[src/rtl/spi_reg_bank.sv]
// SPI mode-0 peripheral exposing a small register bank. Every SPI input is
// resynchronised into clk; frames are R/W bit, address, data, MSB first.
module spi_reg_bank #(
  parameter int ADDR_W      = 7,
  parameter int DATA_W      = 8,
  parameter int NUM_REGS    = 5,
  parameter int SYNC_STAGES = 2
) (
  input  logic                         clk,
  input  logic                         rst,
  input  logic                         sclk,
  input  logic                         ncs,
  input  logic                         copi,
  output logic                         cipo,
  output logic                         cipo_oe,
  output logic [NUM_REGS*DATA_W-1:0]   regs_out,
  output logic [NUM_REGS-1:0]          wr_strobe,
  output logic                         frame_err
);

  localparam int FRAME_LEN = 1 + ADDR_W + DATA_W;
  localparam int HDR_LEN   = 1 + ADDR_W;
  localparam int CNT_W     = $clog2(FRAME_LEN + 2);
  localparam int FLUSH_W   = $clog2(SYNC_STAGES + 1);

  localparam logic [CNT_W-1:0]  CNT_HDR   = CNT_W'(HDR_LEN);
  localparam logic [CNT_W-1:0]  CNT_FRAME = CNT_W'(FRAME_LEN);
  localparam logic [CNT_W-1:0]  CNT_SAT   = CNT_W'(FRAME_LEN + 1);
  localparam logic [ADDR_W:0]   NREGS_EXT = (ADDR_W + 1)'(NUM_REGS);

  typedef enum logic [1:0] {
    S_IDLE = 2'd0,
    S_ADDR = 2'd1,
    S_DATA = 2'd2,
    S_OVER = 2'd3
  } state_t;

  logic [SYNC_STAGES-1:0]           r_sclk_sync;
  logic [SYNC_STAGES-1:0]           r_ncs_sync;
  logic [SYNC_STAGES-1:0]           r_copi_sync;
  logic                             r_sclk_d;
  logic                             r_ncs_d;
  logic [FLUSH_W-1:0]               r_flush;
  logic                             r_armed;
  state_t                           r_state;
  state_t                           w_state_nxt;
  logic [CNT_W-1:0]                 r_cnt;
  logic [FRAME_LEN-1:0]             r_shift;
  logic                             r_rw;
  logic [DATA_W-1:0]                r_shadow;
  logic [NUM_REGS-1:0][DATA_W-1:0]  r_regs;
  logic [NUM_REGS-1:0]              r_strobe;
  logic                             r_err;
  logic                             r_cipo;
  logic                             r_oe;

  logic                             w_sclk;
  logic                             w_ncs;
  logic                             w_copi;
  logic                             w_sclk_rise;
  logic                             w_sclk_fall;
  logic                             w_ncs_rise;
  logic                             w_ncs_fall;
  logic [CNT_W-1:0]                 w_cnt_inc;
  logic [HDR_LEN-1:0]               w_hdr;
  logic [DATA_W-1:0]                w_rd_data;
  logic                             w_enter_data;
  logic                             w_frame_rw;
  logic [ADDR_W-1:0]                w_frame_addr;
  logic [DATA_W-1:0]                w_frame_data;
  logic                             w_addr_ok;
  logic                             w_frame_end;
  logic                             w_commit;
  logic                             w_reject;

  assign w_sclk      = r_sclk_sync[SYNC_STAGES-1];
  assign w_ncs       = r_ncs_sync[SYNC_STAGES-1];
  assign w_copi      = r_copi_sync[SYNC_STAGES-1];
  assign w_sclk_rise = w_sclk & ~r_sclk_d;
  assign w_sclk_fall = ~w_sclk & r_sclk_d;
  assign w_ncs_rise  = w_ncs & ~r_ncs_d;
  assign w_ncs_fall  = ~w_ncs & r_ncs_d;

  assign w_cnt_inc    = (r_cnt == CNT_SAT) ? r_cnt : r_cnt + CNT_W'(1);
  assign w_hdr        = {r_shift[ADDR_W-1:0], w_copi};
  assign w_enter_data = (r_state == S_ADDR) && (w_state_nxt == S_DATA);

  assign w_frame_rw   = r_shift[FRAME_LEN-1];
  assign w_frame_addr = r_shift[FRAME_LEN-2 -: ADDR_W];
  assign w_frame_data = r_shift[DATA_W-1:0];
  assign w_addr_ok    = ({1'b0, w_frame_addr} < NREGS_EXT);
  assign w_frame_end  = w_ncs_rise && (r_state != S_IDLE);

  // Input synchronisers and edge-detect history
  always_ff @(posedge clk) begin
    if (rst) begin
      r_sclk_sync <= '0;
      r_ncs_sync  <= '1;
      r_copi_sync <= '0;
      r_sclk_d    <= 1'b0;
      r_ncs_d     <= 1'b1;
    end else begin
      r_sclk_sync <= {r_sclk_sync[SYNC_STAGES-2:0], sclk};
      r_ncs_sync  <= {r_ncs_sync[SYNC_STAGES-2:0], ncs};
      r_copi_sync <= {r_copi_sync[SYNC_STAGES-2:0], copi};
      r_sclk_d    <= w_sclk;
      r_ncs_d     <= w_ncs;
    end
  end

  // Synchroniser output is only trusted once the reset preset has flushed;
  // a frame already in flight at reset release is then skipped until ncs is high.
  always_ff @(posedge clk) begin
    if (rst) begin
      r_flush <= FLUSH_W'(SYNC_STAGES);
      r_armed <= 1'b0;
    end else begin
      if (r_flush != '0) begin
        r_flush <= r_flush - FLUSH_W'(1);
      end
      if ((r_flush == '0) && w_ncs) begin
        r_armed <= 1'b1;
      end
    end
  end

  // FSM state register
  always_ff @(posedge clk) begin
    if (rst) begin
      r_state <= S_IDLE;
    end else begin
      r_state <= w_state_nxt;
    end
  end

  // FSM next-state logic
  always_comb begin
    w_state_nxt = r_state;
    if (w_ncs_rise) begin
      w_state_nxt = S_IDLE;
    end else begin
      case (r_state)
        S_IDLE: begin
          if (r_armed && w_ncs_fall) w_state_nxt = S_ADDR;
          else                       w_state_nxt = S_IDLE;
        end
        S_ADDR: begin
          if (w_sclk_rise && (w_cnt_inc == CNT_HDR)) w_state_nxt = S_DATA;
          else                                       w_state_nxt = S_ADDR;
        end
        S_DATA: begin
          if (w_sclk_rise && (w_cnt_inc == CNT_FRAME)) w_state_nxt = S_OVER;
          else                                         w_state_nxt = S_DATA;
        end
        S_OVER:  w_state_nxt = S_OVER;
        default: w_state_nxt = S_IDLE;
      endcase
    end
  end

  // Read mux for the shadow load; unimplemented addresses read as zero
  always_comb begin
    w_rd_data = '0;
    for (int i = 0; i < NUM_REGS; i++) begin
      w_rd_data = (w_hdr[ADDR_W-1:0] == ADDR_W'(i)) ? r_regs[i] : w_rd_data;
    end
  end

  // Frame-end decision: commit a well-formed write, flag anything malformed
  always_comb begin
    w_commit = 1'b0;
    w_reject = 1'b0;
    if (w_frame_end) begin
      if (r_cnt == '0) begin
        w_reject = 1'b0;
      end else if (r_cnt != CNT_FRAME) begin
        w_reject = 1'b1;
      end else if (!w_frame_rw) begin
        w_reject = 1'b0;
      end else if (w_addr_ok) begin
        w_commit = 1'b1;
      end else begin
        w_reject = 1'b1;
      end
    end else begin
      w_commit = 1'b0;
      w_reject = 1'b0;
    end
  end

  // Datapath: bit counter, frame shifter, read shadow, register bank, outputs
  always_ff @(posedge clk) begin
    if (rst) begin
      r_cnt    <= '0;
      r_shift  <= '0;
      r_rw     <= 1'b0;
      r_shadow <= '0;
      r_regs   <= '0;
      r_strobe <= '0;
      r_err    <= 1'b0;
      r_cipo   <= 1'b0;
      r_oe     <= 1'b0;
    end else begin
      r_strobe <= '0;
      r_err    <= w_reject;
      r_oe     <= ~w_ncs;

      if (w_commit) begin
        for (int i = 0; i < NUM_REGS; i++) begin
          if (w_frame_addr == ADDR_W'(i)) begin
            r_regs[i]   <= w_frame_data;
            r_strobe[i] <= 1'b1;
          end
        end
      end

      if (r_state == S_IDLE) begin
        r_cnt   <= '0;
        r_shift <= '0;
      end else if (w_sclk_rise) begin
        r_cnt <= w_cnt_inc;
        if ((r_state == S_ADDR) || (r_state == S_DATA)) begin
          r_shift <= {r_shift[FRAME_LEN-2:0], w_copi};
        end
      end

      if (w_enter_data) begin
        r_rw     <= w_hdr[ADDR_W];
        r_shadow <= w_hdr[ADDR_W] ? '0 : w_rd_data;
      end else if ((r_state == S_DATA) && w_sclk_fall) begin
        r_shadow <= r_shadow << 1;
      end

      if ((r_state == S_DATA) && !r_rw) begin
        if (w_sclk_fall) begin
          r_cipo <= r_shadow[DATA_W-1];
        end
      end else begin
        r_cipo <= 1'b0;
      end
    end
  end

  assign regs_out  = r_regs;
  assign wr_strobe = r_strobe;
  assign frame_err = r_err;
  assign cipo      = r_cipo;
  assign cipo_oe   = r_oe;

endmodule

[config.mk]
export PLATFORM = ihp-sg13g2
export DESIGN_NAME = spi_reg_bank
export DESIGN_NICKNAME = d
export VERILOG_FILES = /design/src/rtl/spi_reg_bank.sv
export SDC_FILE = /design/constraint.sdc
export NUM_CORES = 1
export LEC_CHECK = 0
export BUFFER_PORTS_ARGS = -buffer_cell sg13g2_buf_2
export CAP_MARGIN = 0
export CORE_UTILIZATION = 60
export DETAILED_ROUTE_END_ITERATION = 16
export PLACE_DENSITY_LB_ADDON = 0.25
export SLEW_MARGIN = 20
export SYNTH_ARGS = -nofsm -noshare
export SYNTH_HDL_FRONTEND = slang
export SYNTH_SLANG_ARGS = --single-unit
[constraint.sdc]
create_clock -name clk -period 2.1 [get_ports clk]
set_input_delay 0.42 -clock clk [delete_from_list [all_inputs] [get_ports clk]]
set_output_delay 0.42 -clock clk [all_outputs]
set_load 0.05 [all_outputs]
==> results of run 1 <==
==> worst reg2reg max path: stages (launching register included) <==
cell and delay, ps:
dfrbpq_1 220, nor4_2 180, nand4_1 360, nor3_2 220
buf_1 170, buf_1 170, nand2_1 80, a21oi_1 90
==> state kept, by name, summed over array words and instances, names as in the netlist, 2 cells and up <==
register and flops:
regs_out 40, r_shift 16, r_shadow 8, r_cnt 5, wr_strobe 5, r_copi_sync 2
r_flush 2, r_ncs_sync 2, r_sclk_sync 2, r_state 2
==> cells in the mapped netlist, types with 3 or more instances <==
| master | instances | share of area [%] |
|---|---|---|
| nor4_2 | 4 | 1.1 |
| or2_1 | 4 | 0.46 |
| nor4_1 | 3 | 0.42 |
| nand3b_1 | 4 | 0.65 |
| inv_1 | 14 | 0.97 |
| nand3_1 | 3 | 0.35 |
| buf_4 | 3 | 0.56 |
| a22oi_1 | 15 | 2.1 |
| nor2b_1 | 29 | 3.4 |
| buf_1 | 21 | 1.9 |
| nand4_1 | 6 | 0.83 |
| mux2_1 | 28 | 6.5 |
| o21ai_1 | 8 | 0.93 |
| and2_1 | 4 | 0.46 |
| a221oi_1 | 6 | 1.1 |
| nand2b_1 | 15 | 1.7 |
| xor2_1 | 3 | 0.56 |
| dfrbpq_1 | 91 | 57 |
| nor3_1 | 7 | 0.81 |
| nand2_1 | 80 | 7.4 |
| nor2_1 | 36 | 3.3 |
| a21oi_1 | 49 | 5.7 |
==> power by group <==
group          internal, mW  total [mW]  switching, mW
Combinational        0.0155      0.0589         0.0433
Clock                 0.581        1.00          0.422
Sequential             2.35        2.35        0.00507
==> path summary, 6_finish.rpt <==
| path | slack (ps) | endpoint |
|---|---|---|
| setup / recovery | 480 | regs_out[6]$_SDFFE_PP0P_ |
| hold / removal | 240 | r_sclk_sync[0]$_SDFF_PP0_ |
| setup reg to reg | 480 | regs_out[6]$_SDFFE_PP0P_ |
| hold reg to reg | 260 | r_copi_sync[1]$_SDFF_PP0_ |
==> final cells by class <==
type	count	area [sq um]
clock buffer	17	392
clock inverter	5	27.2
fill	577	3120
inverter	14	76.2
multi-input combinational	311	3060
sequential	91	4460
tie	91	660
timing repair buffer	80	675
==> cells by family (layout without fill, tap and decap cells) <==
family                 Yosys count  count (layout)
XOR/XNOR                         4               4
flip-flops                      91              91
AND/OR/NAND/NOR                200             200
buffers and inverters           40             116
multiplexers                    28              28
other                            1              91
AO/OA/AOI/OAI                   79              79
==> per-layer routing <==
metal	share of wire, %	track usage, %
Metal4	4.6	0.124
Metal2	56	25.8
Metal5	0.12	0
Metal3	40	12.9
==> run_results.csv, run 1 <==
group,metric,value,unit
drt,avgRoutedWirePerCell,24.0,microns
synth,synth-simple-area-share,21.9,%
clock_tree,cts_tree,"built",
clock_tree,cts_root_buf,"buf_4",
timing,slew_headroom,78.8,%
drt,first_pass_iters,4,
global_routing,grtUsageTotal,9.32,%
drt,vias,3524,
synth,synthXorXnorAreaFrac,0.742,%
worst_setup_path,setup.worst_path.start,"r_cnt[1]$_SDFFE_PP0P_",
timing,rsz0062_at_grt,"false",
synth,synth_comb_area_leader,"simple AND/OR/NAND/NOR gates",
cells_and_area,diodes,0,
timing,fin_skew,6.34,ps
hold_path,hold_path_class,"input pin to flip-flop",
synth,synth-main-ff-cell,"dfrbpq_1",
synth,syn_avg_cell_area,17.7,sq um
floorplanning,num_io_pins,53,
timing,whs,240,ps
timing,fmax,0.618,GHz
clock_tree,cts.sinks,91,
cells_and_area,stdcell_count,609,
cells_and_area,fin_nets,611,
timing,setup_ws,482,ps
worst_setup_path,cp-start-kind,"flip-flop",
timing,final_hold_viol_count,0,
drt,wirelength,14600,microns
floorplanning,die_h,149,microns
clock_tree,cts_buffer_depth,2,
power_and_ir_drop,vdd_drop_max,4.67,mV
hold_path,holdCritStartpoint,"sclk",
place,hpwl,11200,microns
floorplanning,tap_cells,0,
worst_setup_path,worst-path-max-fanout,8,
drt,wl_metal2,8130,microns
worst_setup_path,cp.depth,7,
clock_tree,cts_hold_buffers,0,
global_routing,antenna_found_initial,0,
drt,detail-route-antenna-nets,0,
power_and_ir_drop,total_power,3.41,mW
clock_tree,cts-resized-gates,0,
cells_and_area,fin_area,9350,sq um
clock_tree,clk_pin_slew,30,ps
worst_setup_path,worst_ep_arrival_time,1820,ps
run,maxCapViolCount,0,
synth,synth_mux_area_share,6.49,%
cells_and_area,drive_gt1_share,12.3,%
drt,metal4WireLength,666,microns
timing,drv_slew,0,
clock_tree,numCtsBuffers,17,
floorplanning,num_rows,29,
worst_setup_path,reg2reg_from,"r_cnt[1]$_SDFFE_PP0P_",
place,place.gp.congestion,0.469,
worst_setup_path,criticalPathCategory,"flip-flop to flip-flop",
floorplanning,initial_utilization,62.8,%
synth,synth_cell_type_count,32,
drt,route.detailed.drc,0,
floorplanning,placeableCoreArea,12500,sq um
place,place_area,8930,sq um
run_status,status,"complete, but fails checks",
timing,fin_crit,1620,ps
place,place_inst,587,
place,io_buffers,52,
worst_setup_path,endpoint_kind,"flip-flop",
worst_setup_path,crit_buf_inv,2,
worst_setup_path,critical-path-max-stage-delay,360,ps
timing,fin_crit_sh,77.1,%
drt,drt_iter0_drc,243,
floorplanning,chipWidth,149,microns
synth,synthCells,443,
worst_setup_path,r2r_cells,7,
synth,ys_ff_latch,91,
worst_setup_path,crit_chain,"nor4_2 > nand4_1 > nor3_2 > buf_1 > buf_1 > nand2_1 > a21oi_1",
global_routing,grt_overflow,0,
place,dp_slack,519,ps
timing,max_slew.worst_pin.slew,530,ps
run_status,violations,"max-fanout violations",
global_routing,grt_max_degree,17,
cells_and_area,mostFrequentLayoutCells,"dfrbpq_1 (91), tiehi (91), nand2_1 (80)",
power_and_ir_drop,power.density,365,nW/um^2
power_and_ir_drop,p_leak,238,nW
clock_tree,clock_latency,330,ps
timing,finalSetupTns,0,ps
global_routing,grt_pass1_vias,3466,
floorplanning,dieArea,22300,sq um
timing,setup_viol,0,
synth,synth_compound_area_share,9.96,%
worst_setup_path,crit_family,"simple AND/OR/NAND/NOR gates",
worst_setup_path,slowest_stage,"nand4_1",
global_routing,grt_pass1_wl,23300,microns
cells_and_area,finish.utilization,74.9,%
synth,ys.warnings.count,1,
cells_and_area,syn2layout_area_growth,19.4,%
clock_tree,h-tree-depth,4,
timing,fanout_violations,1,
clock_tree,postCtsSetupRepairBufs,0,
worst_setup_path,crit_required,2300,ps
drt,routed_via_density,5.79,
synth,syn_area,7830,sq um
worst_setup_path,cpMostUsedCell,"buf_1",
synth,ys_seq_area_share,57.0,%
drt,wl_metal3,5790,microns
hold_path,hold-path-cell-count,2,
(Power assumes the default switching activity.)
==> run 2: changes to the inputs <==
- CORE_UTILIZATION: 60 -> 52
- clock period: 2.1 -> 1.47 ns (I/O delays scaled with it)
==> run 2 against run 1 <==
Against the previous run:
- the run still ends with max-fanout violations unresolved
- sequential share of layout area decreased by 0.75 points
- worst setup slack got worse by 390 ps
- largest cell class unchanged
- cell count increased by 3.0%
- non-clock buffer count increased by 18
- worst hold slack got worse by 130 ps
- critical endpoint is now regs_out[33]$_SDFFE_PP0P_
- design area increased by 1.6%
- critical path type unchanged
- sequential power increased by 43%
- clock power increased by 43%
- clock skew decreased by 2.1 ps
- global-route usage decreased by 1.2 points
- largest power group unchanged
- routed wire length decreased by 1.3%
- register-to-register slack got worse by 390 ps
==> run_results.csv, run 2 (synthesis gave the netlist of run 1 again) <==
group,metric,value,unit
place,hpwl,11100,microns
worst_setup_path,setup.worst_path.start,"r_cnt[2]$_SDFFE_PP0P_",
timing,finalSetupTns,0,ps
worst_setup_path,endpoint_kind,"flip-flop",
clock_tree,cts_tree,"built",
worst_setup_path,reg2reg_setup_slack,90,ps
clock_tree,cts_root_buf,"buf_4",
global_routing,grt_use_metal4,0.0736,%
drt,drt_iter0_drc,236,
drt,vias,3452,
global_routing,grtUsageTotal,8.15,%
worst_setup_path,criticalPathCategory,"flip-flop to flip-flop",
power_and_ir_drop,vdd_drop_max,11.8,mV
global_routing,antenna_found_initial,0,
cells_and_area,mostFrequentLayoutCells,"dfrbpq_1 (91), tiehi (91), nand2_1 (80)",
cells_and_area,diodes,0,
cells_and_area,largest_reg_flops,40,
clock_tree,clk_pin_slew,30,ps
floorplanning,num_io_pins,53,
clock_tree,h-tree-depth,4,
power_and_ir_drop,p_leak,372,nW
clock_tree,cts.sinks,91,
hold_path,hold-path-cell-count,2,
worst_setup_path,worst-path-max-fanout,8,
timing,setup_viol,0,
place,place.gp.congestion,0.458,
place,io_buffers,52,
place,place_area,9040,sq um
global_routing,top_usage_layer,"Metal2",
timing,fanout_violations,1,
clock_tree,cts_buffer_depth,2,
floorplanning,chipWidth,158,microns
global_routing,grt_overflow,0,
timing,fmax,0.724,GHz
floorplanning,tap_cells,0,
floorplanning,num_rows,32,
power_and_ir_drop,p_comb_share,1.8,%
timing,drv_slew,0,
timing,final_hold_viol_count,0,
hold_path,hold_path_class,"input pin to flip-flop",
power_and_ir_drop,power.density,514,nW/um^2
worst_setup_path,cpMostUsedCell,"buf_2",
hold_path,hold_end,"r_sclk_sync[0]$_SDFF_PP0_",
floorplanning,initial_utilization,52.9,%
cells_and_area,fill_cells,769,
worst_setup_path,r2r_cells,7,
run_status,status,"complete, but fails checks",
hold_path,holdCritStartpoint,"sclk",
drt,routed_via_density,5.51,
power_and_ir_drop,seq_power_share,68.9,%
worst_setup_path,crit_required,1680,ps
timing,slew_headroom,85.7,%
drt,detail-route-antenna-nets,0,
global_routing,grt_max_degree,17,
timing,rsz0062_at_grt,"false",
worst_setup_path,critical-path-max-stage-delay,220,ps
global_routing,grt_pass1_vias,3509,
power_and_ir_drop,p_int,4.21,mW
drt,route.detailed.drc,0,
run,maxCapViolCount,0,
power_and_ir_drop,switching_share,13.7,%
power_and_ir_drop,p_clk_share,29.4,%
timing,max_slew.worst_pin.slew,358,ps
drt,avgRoutedWirePerCell,23.0,microns
timing,fin_crit_sh,94.0,%
worst_setup_path,crit_chain,"nor4_2 > nand4_1 > buf_2 > or3_1 > buf_2 > mux2_1 > nor2b_1",
worst_setup_path,slowest_stage,"dfrbpq_1",
worst_setup_path,worst_ep_arrival_time,1590,ps
floorplanning,die_h,158,microns
timing,fin_skew,4.24,ps
timing,whs,110,ps
clock_tree,numCtsBuffers,17,
drt,wirelength,14400,microns
timing,fin_crit,1380,ps
worst_setup_path,cp-start-kind,"flip-flop",
cells_and_area,fin_nets,629,
floorplanning,placeableCoreArea,14800,sq um
drt,first_pass_iters,4,
global_routing,grt_pass1_wl,22800,microns
worst_setup_path,reg2reg_to,"regs_out[33]$_SDFFE_PP0P_",
cells_and_area,fin_area,9490,sq um
worst_setup_path,reg2reg_from,"r_cnt[2]$_SDFFE_PP0P_",
cells_and_area,drive_gt1_share,13.6,%
clock_tree,clock_latency,340,ps
global_routing,use_metal3,12.0,%
floorplanning,dieArea,24900,sq um
power_and_ir_drop,power_switching,0.670,mW
run_status,violations,"max-fanout violations",
global_routing,use_metal2,21.6,%
cells_and_area,syn2layout_area_growth,21.3,%
run 2: layout make-up:
| type | count | area (sq um) | share of cell area [%] |
|---|---|---|---|
| flip-flops and latches | 91 | 4460 | 47.0 |
| clock buffers | 17 | 392 | 4.13 |
| repair buffers | 98 | 824 | 8.68 |
| multi-input cells | 311 | 3060 | 32.2 |
| tie cells | 91 | 660 | 6.96 |
| inverters | 14 | 76.2 | 0.803 |
| clock inverters | 5 | 27.2 | 0.287 |
run 2: repair_timing:
action,CTS,global route
setup buffers,0,4
hold buffers,0,0
endpoints found under the setup margin,0,16
gates resized for setup,0,3
run 2: per-stage QoR:
step | util, % | power (mW) | setup slack, ps | cells
after floorplan | - | 3.46 | 304 | 533
after global placement | 61.1 | 3.48 | 90.9 | 601
after detailed placement | 61.1 | 3.48 | 44.0 | 601
after CTS | 63.9 | 4.91 | 32.2 | 623
after global routing | 64.1 | 5.02 | 1.08 | 627
final | 64.1 | 4.88 | 87.9 | 627
run 2: routing by layer:
| layer | up-vias | routed length, microns |
|---|---|---|
| Metal4 | 0 | 583 |
| Metal2 | 1504 | 7880 |
| Metal3 | 94 | 5960 |
| Metal5 | - | 0 |
| Metal1 | 1854 | - |
run 2: worst max-delay path: cells and delay by family, from the launching register on:
| kind | cells | cell delay [ps] |
|---|---|---|
| AND/OR/NAND/NOR | 4 | 590 |
| buffers and inverters | 2 | 290 |
| flip-flops | 1 | 220 |
| multiplexers | 1 | 160 |
run 2: power groups by stage:
stage | combinational [mW] | clock (mW) | sequential, mW
floorplan | 0.0612 | 0 | 3.40
global placement | 0.0808 | 0 | 3.40
detailed placement | 0.0819 | 0 | 3.40
CTS | 0.0822 | 1.47 | 3.36
global route | 0.0995 | 1.56 | 3.36
finish | 0.0866 | 1.43 | 3.36
run 2: how the worst max path moves through the flow:
| stage | end | slack (ps) | cells past startpoint |
|---|---|---|---|
| after floorplan | regs_out[33]$_SDFFE_PP0P_ | 300 | 7 |
| after global placement | regs_out[22]$_SDFFE_PP0P_ | 90 | 6 |
| after detailed placement | regs_out[22]$_SDFFE_PP0P_ | 40 | 6 |
| after CTS | regs_out[22]$_SDFFE_PP0P_ | 30 | 6 |
| after global routing | regs_out[33]$_SDFFE_PP0P_ | 1 | 7 |
| final | regs_out[33]$_SDFFE_PP0P_ | 90 | 7 |
==> run 3: changes to the inputs <==
==> constraint.sdc (replaced) <==
create_clock -name clk -period 1.47 [get_ports clk]
set_input_delay 0 -clock clk [delete_from_list [all_inputs] [get_ports clk]]
set_output_delay 0 -clock clk [all_outputs]
set_load 0.05 [all_outputs]
==> run 3 against run 2 <==
Against the previous run:
- the flow still finishes with violations (max-fanout violations)
- utilization up 0.63 points
- power increased by 0.36%
- sequential power is essentially flat
- cell count rose by 0.64%
- global-route usage hardly changed
- critical path type unchanged
- largest power group unchanged
==> run_results.csv, run 3 (synthesis gave the netlist of run 1 again) <==
group,metric,value,unit
power_and_ir_drop,p_comb_share,1.9,%
floorplanning,initial_utilization,52.9,%
worst_setup_path,reg2reg_setup_slack,110,ps
power_and_ir_drop,p_clk_share,29.5,%
power_and_ir_drop,power_switching,0.680,mW
cells_and_area,mostFrequentLayoutCells,"dfrbpq_1 (91), tiehi (91), nand2_1 (80)",
timing,fanout_violations,1,
place,place.gp.congestion,0.459,
timing,drv_slew,0,
hold_path,hold_end,"r_ncs_sync[0]$_SDFF_PP1_",
timing,fin_crit,1360,ps
place,io_buffers,52,
cells_and_area,fin_area,9590,sq um
place,hpwl,11200,microns
floorplanning,dieArea,24900,sq um
cells_and_area,drive_gt1_share,13.3,%
timing,rsz0062_at_grt,"false",
run_status,status,"complete, but fails checks",
power_and_ir_drop,p_int,4.22,mW
clock_tree,clk_pin_slew,30,ps
timing,max_slew.worst_pin.slew,285,ps
global_routing,antenna_found_initial,0,
power_and_ir_drop,seq_power_share,68.6,%
drt,vias,3482,
worst_setup_path,criticalPathCategory,"flip-flop to flip-flop",
floorplanning,num_io_pins,53,
worst_setup_path,endpoint_kind,"flip-flop",
drt,drt_iter0_drc,210,
global_routing,grt_overflow,0,
clock_tree,cts.sinks,91,
power_and_ir_drop,switching_share,13.9,%
global_routing,grt_pass1_wl,22900,microns
place,dp_slack,31.0,ps
timing,setup_viol,0,
clock_tree,cts_tree,"built",
floorplanning,num_rows,32,
floorplanning,tap_cells,0,
worst_setup_path,worst-path-max-fanout,8,
power_and_ir_drop,vdd_drop_max,8.59,mV
timing,whs,201,ps
floorplanning,chipWidth,158,microns
worst_setup_path,r2r_cells,7,
drt,avgRoutedWirePerCell,22.8,microns
run,maxCapViolCount,0,
global_routing,grt_pass1_vias,3508,
timing,finalSetupTns,0,ps
worst_setup_path,worst_ep_arrival_time,1560,ps
hold_path,holdCritStartpoint,"ncs",
floorplanning,die_h,158,microns
drt,first_pass_iters,4,
cells_and_area,diodes,0,
hold_path,hold_path_class,"input pin to flip-flop",
cells_and_area,fin_nets,633,
timing,fin_crit_sh,92.2,%
global_routing,grt_max_degree,17,
power_and_ir_drop,power.density,511,nW/um^2
drt,routed_via_density,5.52,
hold_path,hold-path-cell-count,3,
timing,fmax,0.738,GHz
timing,final_hold_viol_count,0,
worst_setup_path,crit_required,1670,ps
drt,route.detailed.drc,0,
worst_setup_path,cp-start-kind,"flip-flop",
clock_tree,clock_latency,330,ps
clock_tree,cts_root_buf,"buf_4",
cells_and_area,largest_reg_flops,40,
cells_and_area,syn2layout_area_growth,22.5,%
global_routing,grtUsageTotal,8.12,%
clock_tree,cts_buffer_depth,2,
timing,setup_ws,114,ps
power_and_ir_drop,p_leak,366,nW
drt,detail-route-antenna-nets,0,
floorplanning,placeableCoreArea,14800,sq um
worst_setup_path,reg2reg_to,"regs_out[39]$_SDFFE_PP0P_",
run_status,violations,"max-fanout violations",
clock_tree,numCtsBuffers,17,
worst_setup_path,reg2reg_from,"r_cnt[2]$_SDFFE_PP0P_",
timing,fin_skew,3.63,ps
place,place_area,9050,sq um
drt,wirelength,14400,microns
timing,slew_headroom,88.6,%
clock_tree,h-tree-depth,4,
## run 3: cell types whose count changed in the layout (fill, tap and decap cells not counted)
| cell | previous run | this run |
|---|---|---|
| buf_1 | 36 | 35 |
| buf_2 | 62 | 59 |
| dlygate4sd3_1 | 0 | 6 |
| buf_4 | 1 | 3 |
## run 3: worst max-delay path by stage
stage / startpoint / end / slack, ps / cells past startpoint
2_1_floorplan: r_cnt[1]$_SDFFE_PP0P_ / regs_out[33]$_SDFFE_PP0P_ / 300 / 7
3_3_place_gp: r_cnt[1]$_SDFFE_PP0P_ / regs_out[16]$_SDFFE_PP0P_ / 100 / 6
3_5_place_dp: r_cnt[1]$_SDFFE_PP0P_ / regs_out[21]$_SDFFE_PP0P_ / 30 / 6
5_1_grt: r_cnt[2]$_SDFFE_PP0P_ / regs_out[22]$_SDFFE_PP0P_ / 3 / 6
4_1_cts: r_cnt[1]$_SDFFE_PP0P_ / regs_out[21]$_SDFFE_PP0P_ / 20 / 6
6_report: r_cnt[2]$_SDFFE_PP0P_ / regs_out[39]$_SDFFE_PP0P_ / 110 / 7
## run 3: per-layer routing
layer   GRT usage [%]  up-vias  part of all wire (%)  wire length (microns)
Metal2           21.6     1540                    54                   7800
Metal5              0        -                     0                      0
Metal3           11.9       88                    41                   5960
Metal4         0.0368        0                   4.3                    618
Metal1              -     1854                     -                      -
## run 3: critical path: stages, from the launching register on
cell and delay [ps]:
dfrbpq_1 220, nor4_2 190, nand4_1 160, buf_2 140, or3_1 160, buf_4 120, mux2_1 140, nor2b_1 100
## run 3: cell type report
cell class / instances / area [sq um]
fill: 770 / 5220
sequential: 91 / 4460
multi-input combinational: 311 / 3060
timing repair buffer: 102 / 916
tie: 91 / 660
clock buffer: 17 / 392
inverter: 14 / 76.2
clock inverter: 5 / 27.2
## run 3: timing repair
item	CTS	global route
endpoints found under the hold margin	20	0
setup buffers	0	1
setup endpoints to repair	0	25
hold buffers	6	0
gates resized for setup	0	5
## run 3: through the flow
stage / util (%) / power [mW] / std cells
after global placement: 61.1 / 3.48 / 602
after global routing: 64.8 / 5.04 / 631
after CTS: 64.6 / 4.93 / 630
after floorplan: - / 3.46 / 533
after detailed placement: 61.1 / 3.48 / 602
final: 64.8 / 4.90 / 631
## run 3: power groups by stage
stage	clock network (mW)	logic, mW	registers (mW)
2_1_floorplan	0	0.0612	3.40
3_3_place_gp	0	0.0799	3.40
3_5_place_dp	0	0.0811	3.40
4_1_cts	1.48	0.0907	3.36
5_1_grt	1.58	0.109	3.36
6_report	1.44	0.0943	3.36
